[src/rtl/vliw_pkg.sv]
// Shared widths and the writeback entry type for the VLIW datapath.
package vliw_pkg;
  localparam int DATA_W     = 16;
  localparam int NREG       = 8;
  localparam int REG_ADDR_W = $clog2(NREG);

  typedef struct packed {
    logic [REG_ADDR_W-1:0] addr;
    logic [DATA_W-1:0]     data;
  } wb_entry_t;
endpackage

[src/rtl/wb_fifo.sv]
// Circular buffer for pending writebacks: up to two pushes and one pop per cycle.
module wb_fifo
  import vliw_pkg::*;
#(
  parameter int DEPTH = 4,
  parameter int W     = $bits(wb_entry_t),
  parameter int CW    = $clog2(DEPTH + 1)
) (
  input  logic          clk,
  input  logic          rst_n,
  input  logic          flush,
  input  logic [1:0]    push_cnt,
  input  logic [W-1:0]  push_a,
  input  logic [W-1:0]  push_b,
  input  logic          pop,
  output logic [W-1:0]  head,
  output logic [CW-1:0] count
);
  localparam int PW = $clog2(DEPTH);

  logic [W-1:0]  mem [DEPTH];
  logic [PW-1:0] wr_ptr, rd_ptr;

  function automatic logic [PW-1:0] inc(input logic [PW-1:0] p);
    return (p == PW'(DEPTH - 1)) ? '0 : p + PW'(1);
  endfunction

  always_ff @(posedge clk) begin
    if (!rst_n || flush) begin
      wr_ptr <= '0;
      rd_ptr <= '0;
      count  <= '0;
    end else begin
      case (push_cnt)
        2'd1:    wr_ptr <= inc(wr_ptr);
        2'd2:    wr_ptr <= inc(inc(wr_ptr));
        default: wr_ptr <= wr_ptr;
      endcase
      if (pop) rd_ptr <= inc(rd_ptr);
      count <= count + CW'(push_cnt) - CW'(pop);
    end
  end

  // Storage needs no reset: entries are only read when count says they are valid.
  always_ff @(posedge clk) begin
    if (rst_n && !flush) begin
      if (push_cnt != 2'd0) mem[wr_ptr] <= push_a;
      if (push_cnt == 2'd2) mem[inc(wr_ptr)] <= push_b;
    end
  end

  assign head = mem[rd_ptr];
endmodule

[src/rtl/wb_arbiter.sv]
// Writeback arbiter: merges two issue lanes into one register write per cycle,
// with same-destination squashing, a small bypassable queue, and flush.
module wb_arbiter
  import vliw_pkg::*;
#(
  parameter int DATA_W = vliw_pkg::DATA_W,
  parameter int NREG   = vliw_pkg::NREG,
  parameter int DEPTH  = 4
) (
  input  logic                    clk,
  input  logic                    rst_n,
  input  logic                    flush,
  input  logic                    l0_valid,
  input  logic [$clog2(NREG)-1:0] l0_addr,
  input  logic [DATA_W-1:0]       l0_data,
  input  logic                    l1_valid,
  input  logic [$clog2(NREG)-1:0] l1_addr,
  input  logic [DATA_W-1:0]       l1_data,
  output logic                    in_ready,
  output logic [NREG-1:0]         wr_en,
  output logic [DATA_W-1:0]       wr_data,
  output logic                    busy
);
  localparam int AW = $clog2(NREG);
  localparam int EW = AW + DATA_W;
  localparam int CW = $clog2(DEPTH + 1);

  logic [CW-1:0] count;
  logic [EW-1:0] fifo_head, push_a, push_b, first_e, second_e, out_e;
  logic [1:0]    push_cnt, n_acc;
  logic          acc0, acc1, pop_fifo, emit;

  assign in_ready = rst_n && !flush && (count <= CW'(DEPTH - 2));

  // Program order: lane 1 is the later write, so it wins a shared destination.
  assign acc0 = in_ready && l0_valid && !(l1_valid && (l0_addr == l1_addr));
  assign acc1 = in_ready && l1_valid;
  assign n_acc = 2'(acc0) + 2'(acc1);

  always_comb begin
    first_e  = acc0 ? {l0_addr, l0_data} : {l1_addr, l1_data};
    second_e = {l1_addr, l1_data};
    emit     = (count != '0) || (n_acc != 2'd0);
    pop_fifo = (count != '0);
    push_a   = first_e;
    push_b   = second_e;
    push_cnt = n_acc;
    out_e    = fifo_head;
    // Empty queue: the oldest new entry bypasses straight to the output.
    if (count == '0) begin
      out_e    = first_e;
      push_a   = second_e;
      push_cnt = (n_acc == 2'd2) ? 2'd1 : 2'd0;
    end
  end

  wb_fifo #(.DEPTH(DEPTH), .W(EW), .CW(CW)) u_fifo (
    .clk      (clk),
    .rst_n    (rst_n),
    .flush    (flush),
    .push_cnt (push_cnt),
    .push_a   (push_a),
    .push_b   (push_b),
    .pop      (pop_fifo),
    .head     (fifo_head),
    .count    (count)
  );

  always_ff @(posedge clk) begin
    if (!rst_n) begin
      wr_en   <= '0;
      wr_data <= '0;
    end else if (flush || !emit) begin
      wr_en   <= '0;
    end else begin
      wr_en   <= NREG'(1) << out_e[EW-1:DATA_W];
      wr_data <= out_e[DATA_W-1:0];
    end
  end

  assign busy = (count != '0) || (wr_en != '0);
endmodule

[config.mk]
export PLATFORM = asap7
export DESIGN_NAME = wb_arbiter
export DESIGN_NICKNAME = d
export VERILOG_FILES = /design/src/rtl/vliw_pkg.sv /design/src/rtl/wb_fifo.sv /design/src/rtl/wb_arbiter.sv
export SDC_FILE = /design/constraint.sdc
export NUM_CORES = 1
export LEC_CHECK = 0
export ABC_CLOCK_PERIOD_IN_PS = 475
export BUFFER_PORTS_ARGS = -buffer_cell BUFx4_ASAP7_75t_R
export CAP_MARGIN = 20
export CORE_ASPECT_RATIO = 1.25
export CORE_MARGIN = 2
export CORE_UTILIZATION = 45
export CORNER = TC
export CTS_BUF_LIST = BUFx16f_ASAP7_75t_R
export CTS_CLUSTER_DIAMETER = 25
export DETAILED_ROUTE_END_ITERATION = 16
export PLACE_DENSITY = 0.71
export SKIP_LAST_GASP = 1
export SYNTH_ARGS = -nofsm -noshare
export SYNTH_HDL_FRONTEND = slang
export SYNTH_SLANG_ARGS = --single-unit
[constraint.sdc]
# times in ps, capacitances in fF
create_clock -name clk -period 475 [get_ports clk]
set_input_delay 0 -clock clk [delete_from_list [all_inputs] [get_ports clk]]
set_output_delay 0 -clock clk [all_outputs]
set_load 0.5 [all_outputs]
[asap7_excerpts/config.mk]
# From asap7/config.mk (excerpt)
# A value set with ?= is a default, which the design's own settings replace.
export DONT_USE_CELLS          = *x1p*_ASAP7* *xp*_ASAP7*
export DONT_USE_CELLS          += SDF* ICG*
export IO_PLACER_H             ?= M4
export IO_PLACER_V             ?= M5
export MIN_ROUTING_LAYER       ?= M2
export MIN_CLK_ROUTING_LAYER   ?= M4
export MAX_ROUTING_LAYER       ?= M7
[asap7_excerpts/tech.lef]
# From asap7/lef/asap7_tech_1x_201209.lef (excerpt)
LAYER M2
  TYPE ROUTING ;
  DIRECTION HORIZONTAL ;
  WIDTH 0.018 ;
  PITCH 0.045 0.036 ;
END M2
LAYER M3
  TYPE ROUTING ;
  DIRECTION VERTICAL ;
  PITCH 0.036 ;
  WIDTH 0.018 ;
END M3
LAYER M4
  TYPE ROUTING ;
  DIRECTION HORIZONTAL ;
  PITCH 0.048 ;
  WIDTH 0.024 ;
END M4
LAYER M5
  TYPE ROUTING ;
  DIRECTION VERTICAL ;
  PITCH 0.048 ;
  WIDTH 0.024 ;
END M5
LAYER M6
  TYPE ROUTING ;
  DIRECTION HORIZONTAL ;
  PITCH 0.064 ;
  WIDTH 0.032 ;
END M6
LAYER M7
  TYPE ROUTING ;
  DIRECTION VERTICAL ;
  PITCH 0.064 ;
  WIDTH 0.032 ;
  TYPE ROUTING ;
  DIRECTION VERTICAL ;
END M7
# From asap7/lef/asap7sc7p5t_28_R_1x_220121a.lef (excerpt)
SITE asap7sc7p5t
  CLASS CORE ;
  SIZE 0.054 BY 0.270 ;
END asap7sc7p5t
[asap7_excerpts/setRC.tcl]
# From asap7/setRC.tcl (excerpt)
# Resistance in kohm and capacitance in fF, per um of wire. Final timing uses extracted values instead.
set_layer_rc -layer M2 -resistance 4.62311E-02 -capacitance 1.84542E-01
set_layer_rc -layer M3 -resistance 3.63251E-02 -capacitance 1.53955E-01
set_layer_rc -layer M4 -resistance 2.03083E-02 -capacitance 1.89434E-01
set_layer_rc -layer M5 -resistance 1.93005E-02 -capacitance 1.71593E-01
set_layer_rc -layer M6 -resistance 1.18619E-02 -capacitance 1.76146E-01
set_layer_rc -layer M7 -resistance 1.25311E-02 -capacitance 1.47030E-01
set_wire_rc -signal -resistance 3.23151E-02 -capacitance 1.73323E-01
set_wire_rc -clock -resistance 5.13971E-02 -capacitance 1.44549E-01
[asap7_excerpts/cells.lib]
/* Parts of the Liberty data used for synthesis and timing (excerpt, values as in the source).
   Cells: for some kinds of gate, the type with the most instances after synthesis of run 1. Some
   cells of the worst setup path after layout of run 1 are included. Delay tables are given for some
   arcs of that path. Of an arc's conditions, only those that set its delay on the path are kept.
   The other tables are samples, cut to their first index points. All files have the units and
   conditions of the first. Everything else is left out. */
/* asap7/lib/NLDM/asap7sc7p5t_AO_RVT_TT_nldm_211120.lib.gz */
library (asap7sc7p5t_AO_RVT_TT_nldm_211120) {
  delay_model : table_lookup;
  capacitive_load_unit (1,ff);
  leakage_power_unit : "1pW";
  time_unit : "1ps";
  voltage_unit : "1V";
  input_threshold_pct_fall : 50;
  input_threshold_pct_rise : 50;
  nom_temperature : 25;
  nom_voltage : 0.7;
  output_threshold_pct_fall : 50;
  output_threshold_pct_rise : 50;
  slew_lower_threshold_pct_fall : 10;
  slew_lower_threshold_pct_rise : 10;
  slew_upper_threshold_pct_fall : 90;
  slew_upper_threshold_pct_rise : 90;
  operating_conditions (PVT_0P7V_25C) {
    process : 1;
    temperature : 25;
    voltage : 0.7;
  }
  lu_table_template (delay_template_7x7_x1) {
    variable_1 : input_net_transition;
    variable_2 : total_output_net_capacitance;
  }
  power_lut_template (power_template_7x7_x1) {
    variable_1 : input_transition_time;
    variable_2 : total_output_net_capacitance;
  }
  cell (AO21x1_ASAP7_75t_R) {
    area : 0.08748;
    leakage_power () {
      value : 121.333;
    }
    pin (Y) {
      direction : output;
      function : "(A1 * A2) + (B)";
      max_capacitance : 46.08;
      timing () {
        related_pin : "A2";
        timing_sense : positive_unate;
        timing_type : combinational;
        cell_rise (delay_template_7x7_x1) {
          index_1 ("5, 10, 20, 40, 80, 160, 320");
          index_2 ("0.72, 1.44, 2.88, 5.76, 11.52, 23.04, 46.08");
          values ( \
            "16.8038, 20.1051, 26.1078, 37.6107, 60.3662, 105.754, 196.461", \
            "18.3292, 21.6238, 27.6304, 39.1432, 61.905, 107.305, 198.041", \
            "21.2231, 24.5057, 30.5382, 42.0399, 64.8235, 110.225, 200.943", \
            "25.2341, 28.6033, 34.7902, 46.37, 69.168, 114.581, 205.303", \
            "30.7877, 34.2057, 40.339, 51.9906, 75.0325, 120.461, 211.18", \
            "38.0617, 41.5957, 47.7751, 59.34, 82.2048, 127.989, 218.891", \
            "47.2921, 51.3045, 57.6855, 69.2553, 92.0466, 137.555, 229.176" \
          );
        }
      }
      internal_power () {
        related_pin : "B";
        when : "(!A1 * !A2)";
        rise_power (power_template_7x7_x1) {
          index_1 ("5, 10, 20");
          index_2 ("0.72, 1.44, 2.88");
          values ( \
            "0.101072, 0.105126, 0.108445", \
            "0.096912, 0.100737, 0.104178", \
            "0.092836, 0.0960597, 0.100402" \
          );
        }
      }
    }
    pin (A1) {
      direction : input;
      capacitance : 0.556025;
    }
    pin (A2) {
      direction : input;
      capacitance : 0.57002;
    }
    pin (B) {
      direction : input;
      capacitance : 0.570737;
    }
  }
}
/* asap7/lib/NLDM/asap7sc7p5t_INVBUF_RVT_TT_nldm_220122.lib.gz */
library (asap7sc7p5t_INVBUF_RVT_TT_nldm_211120) {
  cell (INVx1_ASAP7_75t_R) {
    area : 0.04374;
    leakage_power () {
      value : 51.1588;
    }
    pin (Y) {
      direction : output;
      function : "!A";
      max_capacitance : 46.08;
    }
    pin (A) {
      direction : input;
      capacitance : 0.619928;
    }
  }
}
/* asap7/lib/NLDM/asap7sc7p5t_OA_RVT_TT_nldm_211120.lib.gz */
library (asap7sc7p5t_OA_RVT_TT_nldm_211120) {
  lu_table_template (delay_template_7x7_x1) {
    variable_1 : input_net_transition;
    variable_2 : total_output_net_capacitance;
  }
  cell (OA211x2_ASAP7_75t_R) {
    area : 0.11664;
    leakage_power () {
      value : 158.446;
    }
    pin (Y) {
      direction : output;
      function : "(A1 * B * C) + (A2 * B * C)";
      max_capacitance : 92.16;
    }
    pin (A1) {
      direction : input;
      capacitance : 0.488092;
    }
    pin (A2) {
      direction : input;
      capacitance : 0.516908;
    }
    pin (B) {
      direction : input;
      capacitance : 0.393812;
    }
    pin (C) {
      direction : input;
      capacitance : 0.404454;
    }
  }
  cell (OAI21x1_ASAP7_75t_R) {
    area : 0.11664;
    pin (Y) {
      direction : output;
      function : "(!A1 * !A2) + (!B)";
      max_capacitance : 46.08;
      timing () {
        related_pin : "B";
        timing_sense : negative_unate;
        timing_type : combinational;
        when : "(!A1 * A2)";
        cell_fall (delay_template_7x7_x1) {
          index_1 ("5, 10, 20, 40, 80, 160, 320");
          index_2 ("0.72, 1.44, 2.88, 5.76, 11.52, 23.04, 46.08");
          values ( \
            "8.22744, 10.3949, 14.5718, 22.8155, 39.2879, 71.8663, 137.19", \
            "9.81541, 11.8825, 16.1018, 24.424, 40.7615, 73.4679, 138.733", \
            "12.418, 15.0063, 19.373, 27.5656, 44.0847, 76.5652, 142.019", \
            "15.9785, 19.4435, 25.0625, 34.3845, 50.7779, 83.1818, 148.368", \
            "20.6534, 25.3402, 32.9824, 45.1841, 64.108, 96.8758, 162.109", \
            "26.772, 32.9743, 43.1117, 59.5788, 85.2036, 123.983, 189.428", \
            "34.6669, 42.8067, 56.4126, 78.2367, 112.787, 164.733, 242.815" \
          );
        }
      }
    }
    pin (A1) {
      direction : input;
      capacitance : 1.1124;
    }
    pin (A2) {
      direction : input;
      capacitance : 0.952497;
    }
    pin (B) {
      direction : input;
      capacitance : 1.25069;
    }
  }
}
/* asap7/lib/NLDM/asap7sc7p5t_SEQ_RVT_TT_nldm_220123.lib */
library (asap7sc7p5t_SEQ_RVT_TT_nldm_220123) {
  lu_table_template (delay_template_7x7) {
    variable_1 : input_net_transition;
    variable_2 : total_output_net_capacitance;
  }
  power_lut_template (passive_power_template_7x1) {
    variable_1 : input_transition_time;
  }
  cell (DFFHQNx1_ASAP7_75t_R) {
    area : 0.2916;
    leakage_power () {
      value : 229.737;
    }
    pin (QN) {
      direction : output;
      function : "IQN";
      max_capacitance : 46.08;
      timing () {
        related_pin : "CLK";
        timing_sense : non_unate;
        timing_type : rising_edge;
        cell_rise (delay_template_7x7) {
          index_1 ("5, 10, 20, 40, 80, 160, 320");
          index_2 ("0.72, 1.44, 2.88, 5.76, 11.52, 23.04, 46.08");
          values ( \
            "46.8856, 51.7585, 59.6949, 73.0025, 96.6372, 142.289, 233.065", \
            "48.6113, 53.4897, 61.4278, 74.7336, 98.3684, 144.016, 234.801", \
            "51.8696, 56.7494, 64.6866, 77.9935, 101.628, 147.28, 238.056", \
            "57.2704, 62.1524, 70.0953, 83.3979, 107.046, 152.682, 243.462", \
            "64.7174, 69.5804, 77.5282, 90.8352, 114.478, 160.117, 250.894", \
            "74.8327, 79.7006, 87.6505, 100.964, 124.6, 170.263, 261.046", \
            "88.0252, 92.9301, 100.866, 114.184, 137.832, 183.475, 274.383" \
          );
        }
      }
    }
    pin (CLK) {
      direction : input;
      capacitance : 0.474736;
      internal_power () {
        when : "(!D * !QN)";
        fall_power (passive_power_template_7x1) {
          index_1 ("5, 10");
          values ( \
            "0.573837, 0.570405" \
          );
        }
      }
    }
    pin (D) {
      direction : input;
      capacitance : 0.558822;
    }
    ff (IQN,IQNN) {
      clocked_on : "CLK";
      next_state : "!D";
    }
  }
}
Cells and area after synthesis of run 1, for the excerpt's cell types
{"cell_type": "DFFHQNx1", "n": 109, "total_area_um2": 31.784}
{"cell_type": "INVx1", "n": 97, "total_area_um2": 4.243}
{"cell_type": "AO21x1", "n": 82, "total_area_um2": 7.173}
{"cell_type": "OA211x2", "n": 54, "total_area_um2": 6.299}
{"cell_type": "OAI21x1", "n": 8, "total_area_um2": 0.933}
{"cell_type": "types not in the excerpt (33)", "n": 356, "total_area_um2": 36.946}
{"cell_type": "total", "n": 706, "total_area_um2": 87.378}

Cell delays on the worst setup path of the routed design of run 1
With extracted wires. A load is pins plus wire; the timer also models wire resistance, so a delay can differ from the table's value at that load.
{"block": "layout_launch", "path_type": "register -> register", "launch_clk_at_ps": 49.4}
{"cell_type": "DFFHQNx1", "arc": "CLK to QN", "edges": "rise to rise", "wire_delay_in_ps": 0.0, "in_slew_ps": 13.5, "fanout": 7, "output_load_fF": 5.97, "arc_delay_ps": 76.6}
{"cell_type": "OAI21x1", "arc": "B to Y", "edges": "rise to fall", "wire_delay_in_ps": 0.4, "in_slew_ps": 64.1, "fanout": 2, "output_load_fF": 1.38, "arc_delay_ps": 22.6}
{"cell_type": "OR4x1", "arc": "D to Y", "edges": "fall to fall", "wire_delay_in_ps": 0.2, "in_slew_ps": 25.1, "fanout": 2, "output_load_fF": 1.42, "arc_delay_ps": 44.3}
{"cell_type": "OR3x1", "arc": "C to Y", "edges": "fall to fall", "wire_delay_in_ps": 0.2, "in_slew_ps": 19.1, "fanout": 8, "output_load_fF": 7.25, "arc_delay_ps": 55.3}
{"cell_type": "OR3x1", "arc": "B to Y", "edges": "fall to fall", "wire_delay_in_ps": 0.6, "in_slew_ps": 57.9, "fanout": 19, "output_load_fF": 13.51, "arc_delay_ps": 82.2}
{"cell_type": "OAI21x1", "arc": "B to Y", "edges": "fall to rise", "wire_delay_in_ps": 2.2, "in_slew_ps": 104.2, "fanout": 16, "output_load_fF": 12.27, "arc_delay_ps": 61.1}
{"cell_type": "AO21x1", "arc": "A2 to Y", "edges": "rise to rise", "wire_delay_in_ps": 4.3, "in_slew_ps": 121.6, "fanout": 1, "output_load_fF": 0.62, "arc_delay_ps": 34.1}
{"cell_type": "BUFx2", "arc": "A to Y", "edges": "rise to rise", "wire_delay_in_ps": 0.0, "in_slew_ps": 12.6, "fanout": 1, "output_load_fF": 0.69, "arc_delay_ps": 18.1}
{"block": "layout_path_end", "arrival_time_ps": 451.7, "required_ps": 511.4, "setup_slack_ps": 59.7}

==> run_results.csv, run 1 <==
group,metric,value,unit
setup_path,reg2reg_from,"u_fifo.count[2]",
layout,final_common_cell,"DFFHQNx1",
yosys,yosysTopAreaCellShare,0.364,
route,dr.first_iter.drc_count,167,
clock_tree,clk_pin_slew,14,ps
yosys,synthCells,706,
clock_tree,cts_tree,"done",
timing,slew_headroom,0.459,
route,via_per_inst,7.97,
setup_path,startpoint_type,"flip-flop",
hold_path,min_path_type,"input pin to flip-flop",
timing,hold_viol,0,
status,run_status,"finished, final reports clean",
setup_path,cp.arrival,452,ps
placed_design,port_buffers,68,
yosys,synth-async-reset-ratio,0,
setup_path,startpoint,"u_fifo.count[2]",
timing,setup_violations,0,
die,start_util,0.459,
timing,skew,4.79,ps
route,wl_per_cell,2.51,µm
yosys,synth_seq_cells,109,
clock_tree,cts_setup_buffers,0,
yosys,synth.cell_area,87.4,µm²
die,die_h,19.6,µm
route,routed_wl,2270,µm
hold_path,worstHoldPathCells,3,
timing,hold_slack,0.811,ps
setup_path,crit_type,"flip-flop to flip-flop",
timing,final_max_slew_viol_count,0,
yosys,ys.flop_type,"DFFHQNx1",
timing,max_freq,2410,MHz
hold_path,min_from,"l1_data[8]",
grt,grt_max_degree,38,
clock_tree,cts_resized,0,
yosys,synthSimpleGateAreaFrac,0.173,
layout,nets,826,
yosys,yosysWarnings,1,
yosys,synthesis.nets,749,
die,coreArea,190,µm²
placed_design,dp_hpwl,1560,µm
clock_tree,clock_latency,50,ps
placed_design,gp_congestion,0.593,
setup_path,reg2regPathDepth,7,
clock_tree,numCtsBuffers,9,
die,pin_count,69,
layout,area_growth,14.8,%
setup_path,required,511,ps
timing,period_share,0.874,
flow_run,drv_cap,0,
die,dieArea,322,µm²
power_and_ir_drop,powerDensity,7160,nW/µm²
layout,drive_above_1_share,0.344,
route,drt_pass1_iterations,4,
grt,grt_usage,0.0841,
setup_path,end_kind,"flip-flop",
power_and_ir_drop,p_leak,95.7,nW
yosys,synthDistinctLibCells,38,
hold_path,hold_end,"u_fifo.mem[2][8]",
clock_tree,cts_root_buffer,"BUFx16f",
yosys,synth_xor_xnor_area_share,0.0165,
layout,final_cell_mix,"109 x DFFHQNx1, 98 x INVx1, 82 x AO21x1, 68 x BUFx4, 55 x AO32x1",
setup_path,r2r_end,"u_fifo.mem[1][3]",
timing,rsz0062_at_grt,"false",
die,placementRows,57,
clock_tree,cts.sinks,109,
setup_path,cp_max_fo,19,
yosys,synthAdderAreaFrac,0,
yosys,ys_seq_area_frac,0.364,
setup_path,reg2reg_slack,60,ps
yosys,synth_comb_area_leader,"compound AO/OA/AOI/OAI gates",
grt,grt_pass1_vias,6688,
grt,grt_overflow,0,
yosys,synth_compound_area_frac,0.337,
power_and_ir_drop,ir_worst_vdd,0.00254,V
yosys,synth_area_leaders,"DFFHQNx1 36%, AO21x1 8.2%, AO32x1 7.3%",
timing,tightest_slew,173,ps
clock_tree,htree_levels,3,
timing,fin_tns_setup,0,ps
route,drc,0,
die,die_x,16.5,µm
yosys,synth.largest_area_cell,"DFFHQNx1",
route,vias,7192,
grt,grt_pass1_wl,3470,µm
yosys,synth_area_per_cell,0.124,µm²
route,detail-route-antenna-nets,0,
layout,n_fill_cell,961,
timing,min_period,415,ps
layout,diodes,0,
clock_tree,clk_path_buf_depth,2,
[how the worst max path moves through the flow]
stage,endpoint,slack [ps],depth (start not counted)
4_1_cts,u_fifo.mem[1][3],64,7
6_report,u_fifo.mem[1][3],60,7
2_1_floorplan,u_fifo.mem[2][6],158,10
3_5_place_dp,u_fifo.mem[1][6],73,6
3_3_place_gp,u_fifo.mem[1][10],82,6
5_1_grt,u_fifo.mem[1][3],50,7
[state kept, by name (all words and copies together), names as in the netlist, named ones only]
signal,flops
u_fifo.count,3
u_fifo.mem,76
u_fifo.rd_ptr,2
u_fifo.wr_ptr,2
wr_data,16
wr_en,8
[what timing repair did]
action,CTS,global route
endpoints found under the hold margin,70,1
hold buffers,42,1
setup endpoints to repair,0,0
[metrics by stage]
| step | total power [W] | std cells | setup slack, ps | cell area (µm²) | utilization |
|---|---|---|---|---|---|
| 5_1_grt | 0.000733 | 902 | 50.3 | 100 | 0.527 |
| 6_report | 0.000719 | 902 | 59.7 | 100 | 0.527 |
| 4_1_cts | 0.000718 | 901 | 63.8 | 100 | 0.527 |
| 3_3_place_gp | 0.000451 | 843 | 82.1 | 93.2 | 0.490 |
| 2_1_floorplan | 0.000427 | 706 | 158 | 87.4 | - |
| 3_5_place_dp | 0.000453 | 843 | 72.6 | 93.2 | 0.490 |
[Yosys cell counts (8+ instances only)]
| cell type | n |
|---|---|
| AO22x1 | 19 |
| NAND2x1 | 46 |
| NOR2x1 | 19 |
| OR3x1 | 23 |
| INVx1 | 97 |
| AO32x1 | 55 |
| AND3x1 | 35 |
| AND2x2 | 21 |
| BUFx6f | 13 |
| OAI21x1 | 8 |
| AO21x1 | 82 |
| AO21x2 | 32 |
| BUFx2 | 34 |
| DFFHQNx1 | 109 |
| OA211x2 | 54 |
[metal layers]
metal,up-vias,global-route usage,routed length [µm]
M4,95,0.0196,244
M6,0,0,0
M7,-,0,0
M2,3871,0.170,721
M3,540,0.184,1180
M1,2684,-,-
M5,2,0.0335,116
[worst max-delay path, cell delays in order (launching register included)]
cell and delay [ps]:
DFFHQNx1 77, OAI21x1 23, OR4x1 44, OR3x1 55, OR3x1 82, OAI21x1 61, AO21x1 34, BUFx2 18
[area by class of cell]
class                           instances  area, µm²  share of cell area
Clock buffer                           10       3.21              0.0320
Multi-Input combinational cell        444       46.0               0.458
Clock inverter                          6      0.758             0.00756
Sequential cell                       109       31.8               0.317
Timing Repair Buffer                  122       11.0               0.110
Tap cell                              114       3.32              0.0331
Inverter                               97       4.24              0.0423
[cells by family (layout without fill, tap and decap cells)]
group	Yosys count	in the layout
AO/OA/AOI/OAI	269	269
AND/OR/NAND/NOR	166	166
buffers and inverters	153	235
flip-flops	109	109
XOR/XNOR	9	9
[report_power, final]
part	switching [W]	internal [W]
registers	0.0000128	0.000312
clock network	0.000113	0.000151
logic	0.0000509	0.0000775
Power figures use the tool's default switching activity.
==> run 2, diff against run 1 <==
--- a/config.mk
+++ b/config.mk
@@ -14,9 +14,12 @@
 export CORNER = TC
 export CTS_BUF_LIST = BUFx16f_ASAP7_75t_R
 export CTS_CLUSTER_DIAMETER = 25
+export CTS_CLUSTER_SIZE = 24
 export DETAILED_ROUTE_END_ITERATION = 16
 export PLACE_DENSITY = 0.71
 export SKIP_LAST_GASP = 1
 export SYNTH_ARGS = -nofsm -noshare
 export SYNTH_HDL_FRONTEND = slang
+export SYNTH_HIERARCHICAL = 1
+export SYNTH_MINIMUM_KEEP_SIZE = 0
 export SYNTH_SLANG_ARGS = --single-unit
==> run 2 against run 1 <==
Effect of this change: combinational power increased to 4.2 times the previous value; largest power group is now combinational logic; flip-flop and latch count unchanged; clock skew decreased by 0.91 ps; clock power decreased by 8.3%; total power increased by 75%; first-iteration DRC count increased by 37%; largest cell class unchanged.
==> run_results.csv, run 2 <==
group,metric,value,unit
timing,max_freq,2200,MHz
yosys,yosysWarnings,33,
clock_tree,cts.sinks,109,
setup_path,r2r_end,"u_fifo/mem[1][5]",
route,detail-route-antenna-nets,0,
placed_design,dp_hpwl,1730,µm
setup_path,cp.arrival,490,ps
timing,period_share,0.955,
clock_tree,cts_root_buffer,"BUFx16f",
grt,grt_overflow,0,
timing,rsz0062_at_grt,"false",
clock_tree,numCtsBuffers,9,
flow_run,drv_cap,0,
route,wl_per_cell,2.41,µm
clock_tree,cts_hold_buf,17,
die,coreArea,218,µm²
setup_path,startpoint_type,"flip-flop",
setup_path,cp_max_fo,19,
timing,min_period,454,ps
die,die_h,20.7,µm
setup_path,end_kind,"flip-flop",
layout,final_cell_mix,"133 x AO21x1, 108 x DFFHQNx1, 81 x INVx1, 80 x NAND2x1, 68 x BUFx4",
route,routed_wl,2460,µm
placed_design,place_inst,988,
timing,fin_tns_setup,0,ps
route,dr.first_iter.drc_count,229,
grt,grt_max_degree,45,
clock_tree,clk_path_buf_depth,2,
route,vias,7861,
layout,largest_reg_flops,76,
yosys,ys_seq_area_frac,0.318,
layout,area_growth,11.2,%
timing,final_max_slew_viol_count,0,
layout,n_fill_cell,1152,
clock_tree,clk_pin_slew,13,ps
route,drt_pass1_iterations,4,
die,placementRows,61,
timing,slew_headroom,0.553,
setup_path,reg2reg_slack,21,ps
timing,setup_violations,0,
route,drc,0,
yosys,synth.cell_area,100,µm²
hold_path,worstHoldPathCells,2,
power_and_ir_drop,power.total,0.00126,W
yosys,synth_area_leaders,"DFFHQNx1 32%, AO21x1 12%, NAND2x1 7.0%",
route,via_per_inst,7.70,
yosys,synthesis.nets,886,
layout,final_core_util,0.510,
setup_path,reg2reg_from,"u_fifo/count[1]",
clock_tree,htree_levels,3,
placed_design,preCtsSetupSlack,26.3,ps
layout,nets,938,
status,run_status,"finished, final reports clean",
timing,fin_ws,21.3,ps
hold_path,min_from,"rst_n",
timing,hold_viol,0,
route,wl_m2,928,µm
die,die_x,17.3,µm
clock_tree,cts_tree,"done",
layout,diodes,0,
yosys,synth.largest_area_cell,"DFFHQNx1",
yosys,synth-async-reset-ratio,0,
setup_path,crit_type,"flip-flop to flip-flop",
die,dieArea,358,µm²
route,dr_wl_m4,211,µm
power_and_ir_drop,p_leak,106,nW
yosys,yosysTopAreaCellShare,0.318,
yosys,synth_seq_cells,109,
yosys,synthCells,842,
layout,stdcell_count,1021,
die,start_util,0.459,
route,wl_m3,1240,µm
yosys,yosysMostFrequentCell,"AO21x1",
layout,top_register,"u_fifo/mem",
die,pin_count,69,
clock_tree,clock_latency,49,ps
grt,grt_usage,0.0811,
yosys,synth_area_per_cell,0.119,µm²
grt,grt_pass1_vias,6902,
layout,final_common_cell,"AO21x1",
clock_tree,cts_resized,0,
layout,drive_above_1_share,0.335,
timing,tightest_slew,143,ps
setup_path,required,511,ps
yosys,ys.flop_type,"DFFHQNx1",
setup_path,path_cells,"INVx1, AOI21x1, AND4x1, AO21x1, OA211x2, AOI21x1, INVx3, AND4x2, AND3x1, BUFx3, AO21x1, OA21x2",
power_and_ir_drop,powerDensity,11300,nW/µm²
layout,reg_top3,"u_fifo/mem (76), wr_data (16), wr_en (8)",
power_and_ir_drop,ir_worst_vdd,0.00400,V
yosys,synthDistinctLibCells,42,
placed_design,port_buffers,68,
setup_path,reg2regPathDepth,12,
clock_tree,cts_setup_buffers,0,
setup_path,cp_slowest_cell,"DFFHQNx1",
hold_path,min_path_type,"input pin to flip-flop",
yosys,synth_commonest_cells,"135 x AO21x1, 109 x DFFHQNx1, 80 x NAND2x1",
setup_path,max_stage_delay,59,ps
placed_design,gp_congestion,0.568,
hold_path,hold_end,"u_fifo/count[1]",
grt,grt_pass1_wl,3730,µm
timing,skew,3.88,ps
==> run 2: cell count changes after synthesis, sizes merged, moves of 10 or more <==
cell   delta
AO32     -53
AND2     +41
NAND2    +36
OA21     +36
OA211    -34
AOI21    +27
AND3     +26
AOI22    +25
AO21     +22
AO22     -19
AO221    +16
INV      -16
AND4     +15
BUF      +10
==> run 2: kinds of logic after synthesis <==
| logic type | synth area share |
|---|---|
| XOR/XNOR | 0.0130 |
| AO/OA/AOI/OAI | 0.301 |
| flip-flops | 0.318 |
| adder cells (fa/ha/maj) | 0.00204 |
| buffers and inverters | 0.0961 |
| AND/OR/NAND/NOR | 0.270 |
==> run 2: cell type report <==
class | instances | area (µm²) | area share
Multi-Input combinational cell | 586 | 58.6 | 0.527
Sequential cell | 109 | 31.8 | 0.286
Timing Repair Buffer | 107 | 10.3 | 0.0929
Inverter | 81 | 3.59 | 0.0322
Tap cell | 122 | 3.56 | 0.0320
Clock buffer | 9 | 2.89 | 0.0260
Clock inverter | 7 | 0.437 | 0.00393
==> run 2: through the flow <==
step | area (µm²) | hold slack (ps)
3_3_place_gp | 107 | 42.0
4_1_cts | 111 | 2.87
6_report | 111 | 4.44
5_1_grt | 111 | 4.69
2_1_floorplan | 100 | 1.85
3_5_place_dp | 107 | 42.0
==> run 2: worst max path at each step <==
stage                          startpoint                 to  slack [ps]  depth (start not counted)
after floorplan           u_fifo/count[1]  u_fifo/mem[1][11]          13                         17
after global placement    u_fifo/count[1]   u_fifo/mem[1][7]          34                         12
after detailed placement  u_fifo/count[1]   u_fifo/mem[1][7]          26                         12
after CTS                 u_fifo/count[1]   u_fifo/mem[1][7]          29                         12
after global routing      u_fifo/count[1]   u_fifo/mem[1][5]           7                         12
final                     u_fifo/count[1]   u_fifo/mem[1][5]          21                         12
==> run 2: worst max-delay path: cells and delay by family, from the launching register on <==
family,cells,cell delay (ps)
flip-flops,1,59
AO/OA/AOI/OAI,6,151
buffers and inverters,3,86
AND/OR/NAND/NOR,3,130
==> run 2: report_power, final <==
group | leakage, nW | internal (W) | switching, W
logic | 77.2 | 0.000300 | 0.000246
clock network | 5.01 | 0.000135 | 0.000108
registers | 24.0 | 0.000428 | 0.0000433
==> run 2: routing by layer <==
layer  vias up  GRT usage  share of wire
M1        3027          -              -
M2        4277      0.179           0.38
M3         488      0.173           0.50
M4          67     0.0155          0.086
M5           2     0.0238          0.035
M6           0          0              0
M7           -          0              0
==> run 3, diff against run 2 <==
--- a/config.mk
+++ b/config.mk
@@ -8,6 +8,8 @@
 export ABC_CLOCK_PERIOD_IN_PS = 475
 export BUFFER_PORTS_ARGS = -buffer_cell BUFx4_ASAP7_75t_R
 export CAP_MARGIN = 20
+export CELL_PAD_IN_SITES_DETAIL_PLACEMENT = 0
+export CELL_PAD_IN_SITES_GLOBAL_PLACEMENT = 1
 export CORE_ASPECT_RATIO = 1.25
 export CORE_MARGIN = 2
 export CORE_UTILIZATION = 45
@@ -16,7 +18,8 @@
 export CTS_CLUSTER_DIAMETER = 25
 export CTS_CLUSTER_SIZE = 24
 export DETAILED_ROUTE_END_ITERATION = 16
-export PLACE_DENSITY = 0.71
+export PLACE_DENSITY = 0.85
+export RECOVER_POWER = 25
 export SKIP_LAST_GASP = 1
 export SYNTH_ARGS = -nofsm -noshare
 export SYNTH_HDL_FRONTEND = slang
==> run 3 against run 2 <==
Effect of this change: non-clock buffer count is 10 higher; utilization up 0.36 points; global-route usage grew 0.095 points; largest cell class unchanged; worst setup slack improved by 0.32 ps; clock-buffer cell count is the same; clock skew is 0.58 ps higher.
==> run_results.csv, run 3 (synthesis gave the netlist of run 2 again) <==
group,metric,value,unit
clock_tree,clk_pin_slew,18,ps
timing,fin_tns_setup,0,ps
timing,skew,4.47,ps
setup_path,startpoint_type,"flip-flop",
setup_path,worst_path_dominant_cell_family,"compound AO/OA/AOI/OAI gates",
timing,final_max_slew_viol_count,0,
clock_tree,clk_path_buf_depth,2,
setup_path,path_cells,"INVx1, AOI21x1, AND4x1, AO21x1, OA211x2, AOI21x1, INVx3, AND4x2, AND3x1, BUFx3, AO21x1, OA21x2",
setup_path,crit_type,"flip-flop to flip-flop",
layout,reg_top3,"u_fifo/mem (76), wr_data (16), wr_en (8)",
die,die_h,20.7,µm
route,vias,7918,
grt,grt_overflow,0,
layout,largest_reg_flops,76,
power_and_ir_drop,powerDensity,11200,nW/µm²
power_and_ir_drop,comb_power_share,0.437,
power_and_ir_drop,p_switching,0.000394,W
die,coreArea,218,µm²
power_and_ir_drop,p_int,0.000861,W
route,wl_m3,1280,µm
setup_path,cp_slowest_cell,"DFFHQNx1",
placed_design,port_buffers,68,
route,detail-route-antenna-nets,0,
clock_tree,cts.sinks,109,
layout,diodes,0,
clock_tree,cts_root_buffer,"BUFx16f",
route,dr.first_iter.drc_count,208,
grt,grt_usage,0.0820,
placed_design,gp_congestion,0.564,
route,via_per_inst,7.69,
die,start_util,0.459,
clock_tree,clock_latency,50,ps
layout,final_cell_mix,"133 x AO21x1, 108 x DFFHQNx1, 82 x INVx1, 80 x NAND2x1, 68 x BUFx4",
timing,hold_viol,0,
timing,rsz0062_at_grt,"false",
setup_path,r2r_end,"u_fifo/mem[1][7]",
layout,final_common_cell,"AO21x1",
route,drt_pass1_iterations,4,
die,die_x,17.3,µm
hold_path,min_path_type,"input pin to flip-flop",
clock_tree,numCtsBuffers,9,
layout,top_register,"u_fifo/mem",
hold_path,hold_end,"u_fifo/mem[1][5]",
die,pin_count,69,
power_and_ir_drop,p_leak,108,nW
setup_path,reg2reg_slack,22,ps
route,routed_wl,2500,µm
setup_path,reg2regPathDepth,12,
timing,slew_headroom,0.596,
power_and_ir_drop,pwr-share-seq,0.375,
route,drc,0,
setup_path,max_stage_delay,59,ps
setup_path,end_kind,"flip-flop",
clock_tree,htree_levels,3,
hold_path,min_from,"l1_data[5]",
power_and_ir_drop,ir_worst_vdd,0.00426,V
status,run_status,"finished, final reports clean",
route,wl_per_cell,2.42,µm
route,dr_wl_m4,202,µm
setup_path,reg2reg_from,"u_fifo/count[1]",
timing,period_share,0.954,
timing,setup_violations,0,
setup_path,cp.arrival,491,ps
setup_path,cp_max_fo,13,
placed_design,dp_hpwl,1780,µm
setup_path,required,512,ps
grt,grt_max_degree,55,
timing,tightest_slew,129,ps
power_and_ir_drop,swShare,0.314,
layout,area_growth,12.0,%
die,placementRows,61,
timing,hold_slack,2.83,ps
layout,nets,948,
setup_path,cp.buffers_inverters,3,
flow_run,drv_cap,0,
clock_tree,cts_tree,"done",
hold_path,worstHoldPathCells,3,
route,wl_m2,930,µm
power_and_ir_drop,pwr-share-clk,0.188,
timing,max_freq,2210,MHz
grt,grt_pass1_vias,7131,
layout,drive_above_1_share,0.340,
grt,grt_pass1_wl,3780,µm
die,dieArea,358,µm²
route,top_layer_used,"M5",
timing,min_period,453,ps
==> run 3: stage by stage <==
step / util / instance area (µm²) / power [W] / cells / setup WS, ps
final: 0.514 / 112 / 0.00126 / 1029 / 21.7
after detailed placement: 0.492 / 107 / 0.00103 / 994 / 13.0
after global placement: 0.492 / 107 / 0.00103 / 994 / 22.1
after CTS: 0.513 / 112 / 0.00126 / 1025 / 15.2
after global routing: 0.514 / 112 / 0.00130 / 1029 / 9.63
after floorplan: - / 100 / 0.000921 / 842 / 13.0
==> run 3: cell type report <==
cell class / count / area (µm²)
clock buffer: 9 / 2.89
inverter: 81 / 3.59
tap: 122 / 3.56
fill: 1192 / 106
timing repair buffer: 117 / 11.3
multi-input combinational: 586 / 58.6
clock inverter: 5 / 0.277
sequential: 109 / 31.8
==> run 3: worst max-delay path by stage <==
stage               slack [ps]            start           endpoint  cells after the start
finish                      22  u_fifo/count[1]   u_fifo/mem[1][7]                     12
floorplan                   13  u_fifo/count[1]  u_fifo/mem[1][11]                     17
detailed placement          13  u_fifo/count[1]   u_fifo/mem[1][7]                     12
global placement            22  u_fifo/count[1]   u_fifo/mem[1][7]                     12
CTS                         15  u_fifo/count[1]   u_fifo/mem[1][7]                     12
global route                10  u_fifo/count[1]   u_fifo/mem[1][7]                     12
==> run 3: worst reg2reg max path: stages, from the launching register on <==
cell and delay (ps):
DFFHQNx1 59, INVx1 23, AOI21x1 25, AND4x1 56, AO21x1 24, OA211x2 27, AOI21x1 25, INVx3 23
AND4x2 56, AND3x1 34, BUFx3 39, AO21x1 29, OA21x2 20
==> run 3: repair_timing <==
item,4_1_cts,5_1_grt
endpoints found under the hold margin,32,0
setup buffers,0,4
setup endpoints to repair,0,2
hold buffers,17,0
resized for setup,0,0
==> run 3: routing by layer <==
metal  vias up  track usage
M1        3045            -
M7           -            0
M5           0       0.0207
M2        4329        0.178
M6           0            0
M3         478        0.179
M4          66       0.0182
==> run 3: power groups by stage <==
stage | Clock (W) | Combinational (W) | Sequential (W)
2_1_floorplan | 0 | 0.000447 | 0.000474
3_3_place_gp | 0 | 0.000546 | 0.000479
6_report | 0.000237 | 0.000548 | 0.000471
4_1_cts | 0.000237 | 0.000552 | 0.000472
3_5_place_dp | 0 | 0.000548 | 0.000480
5_1_grt | 0.000247 | 0.000574 | 0.000476
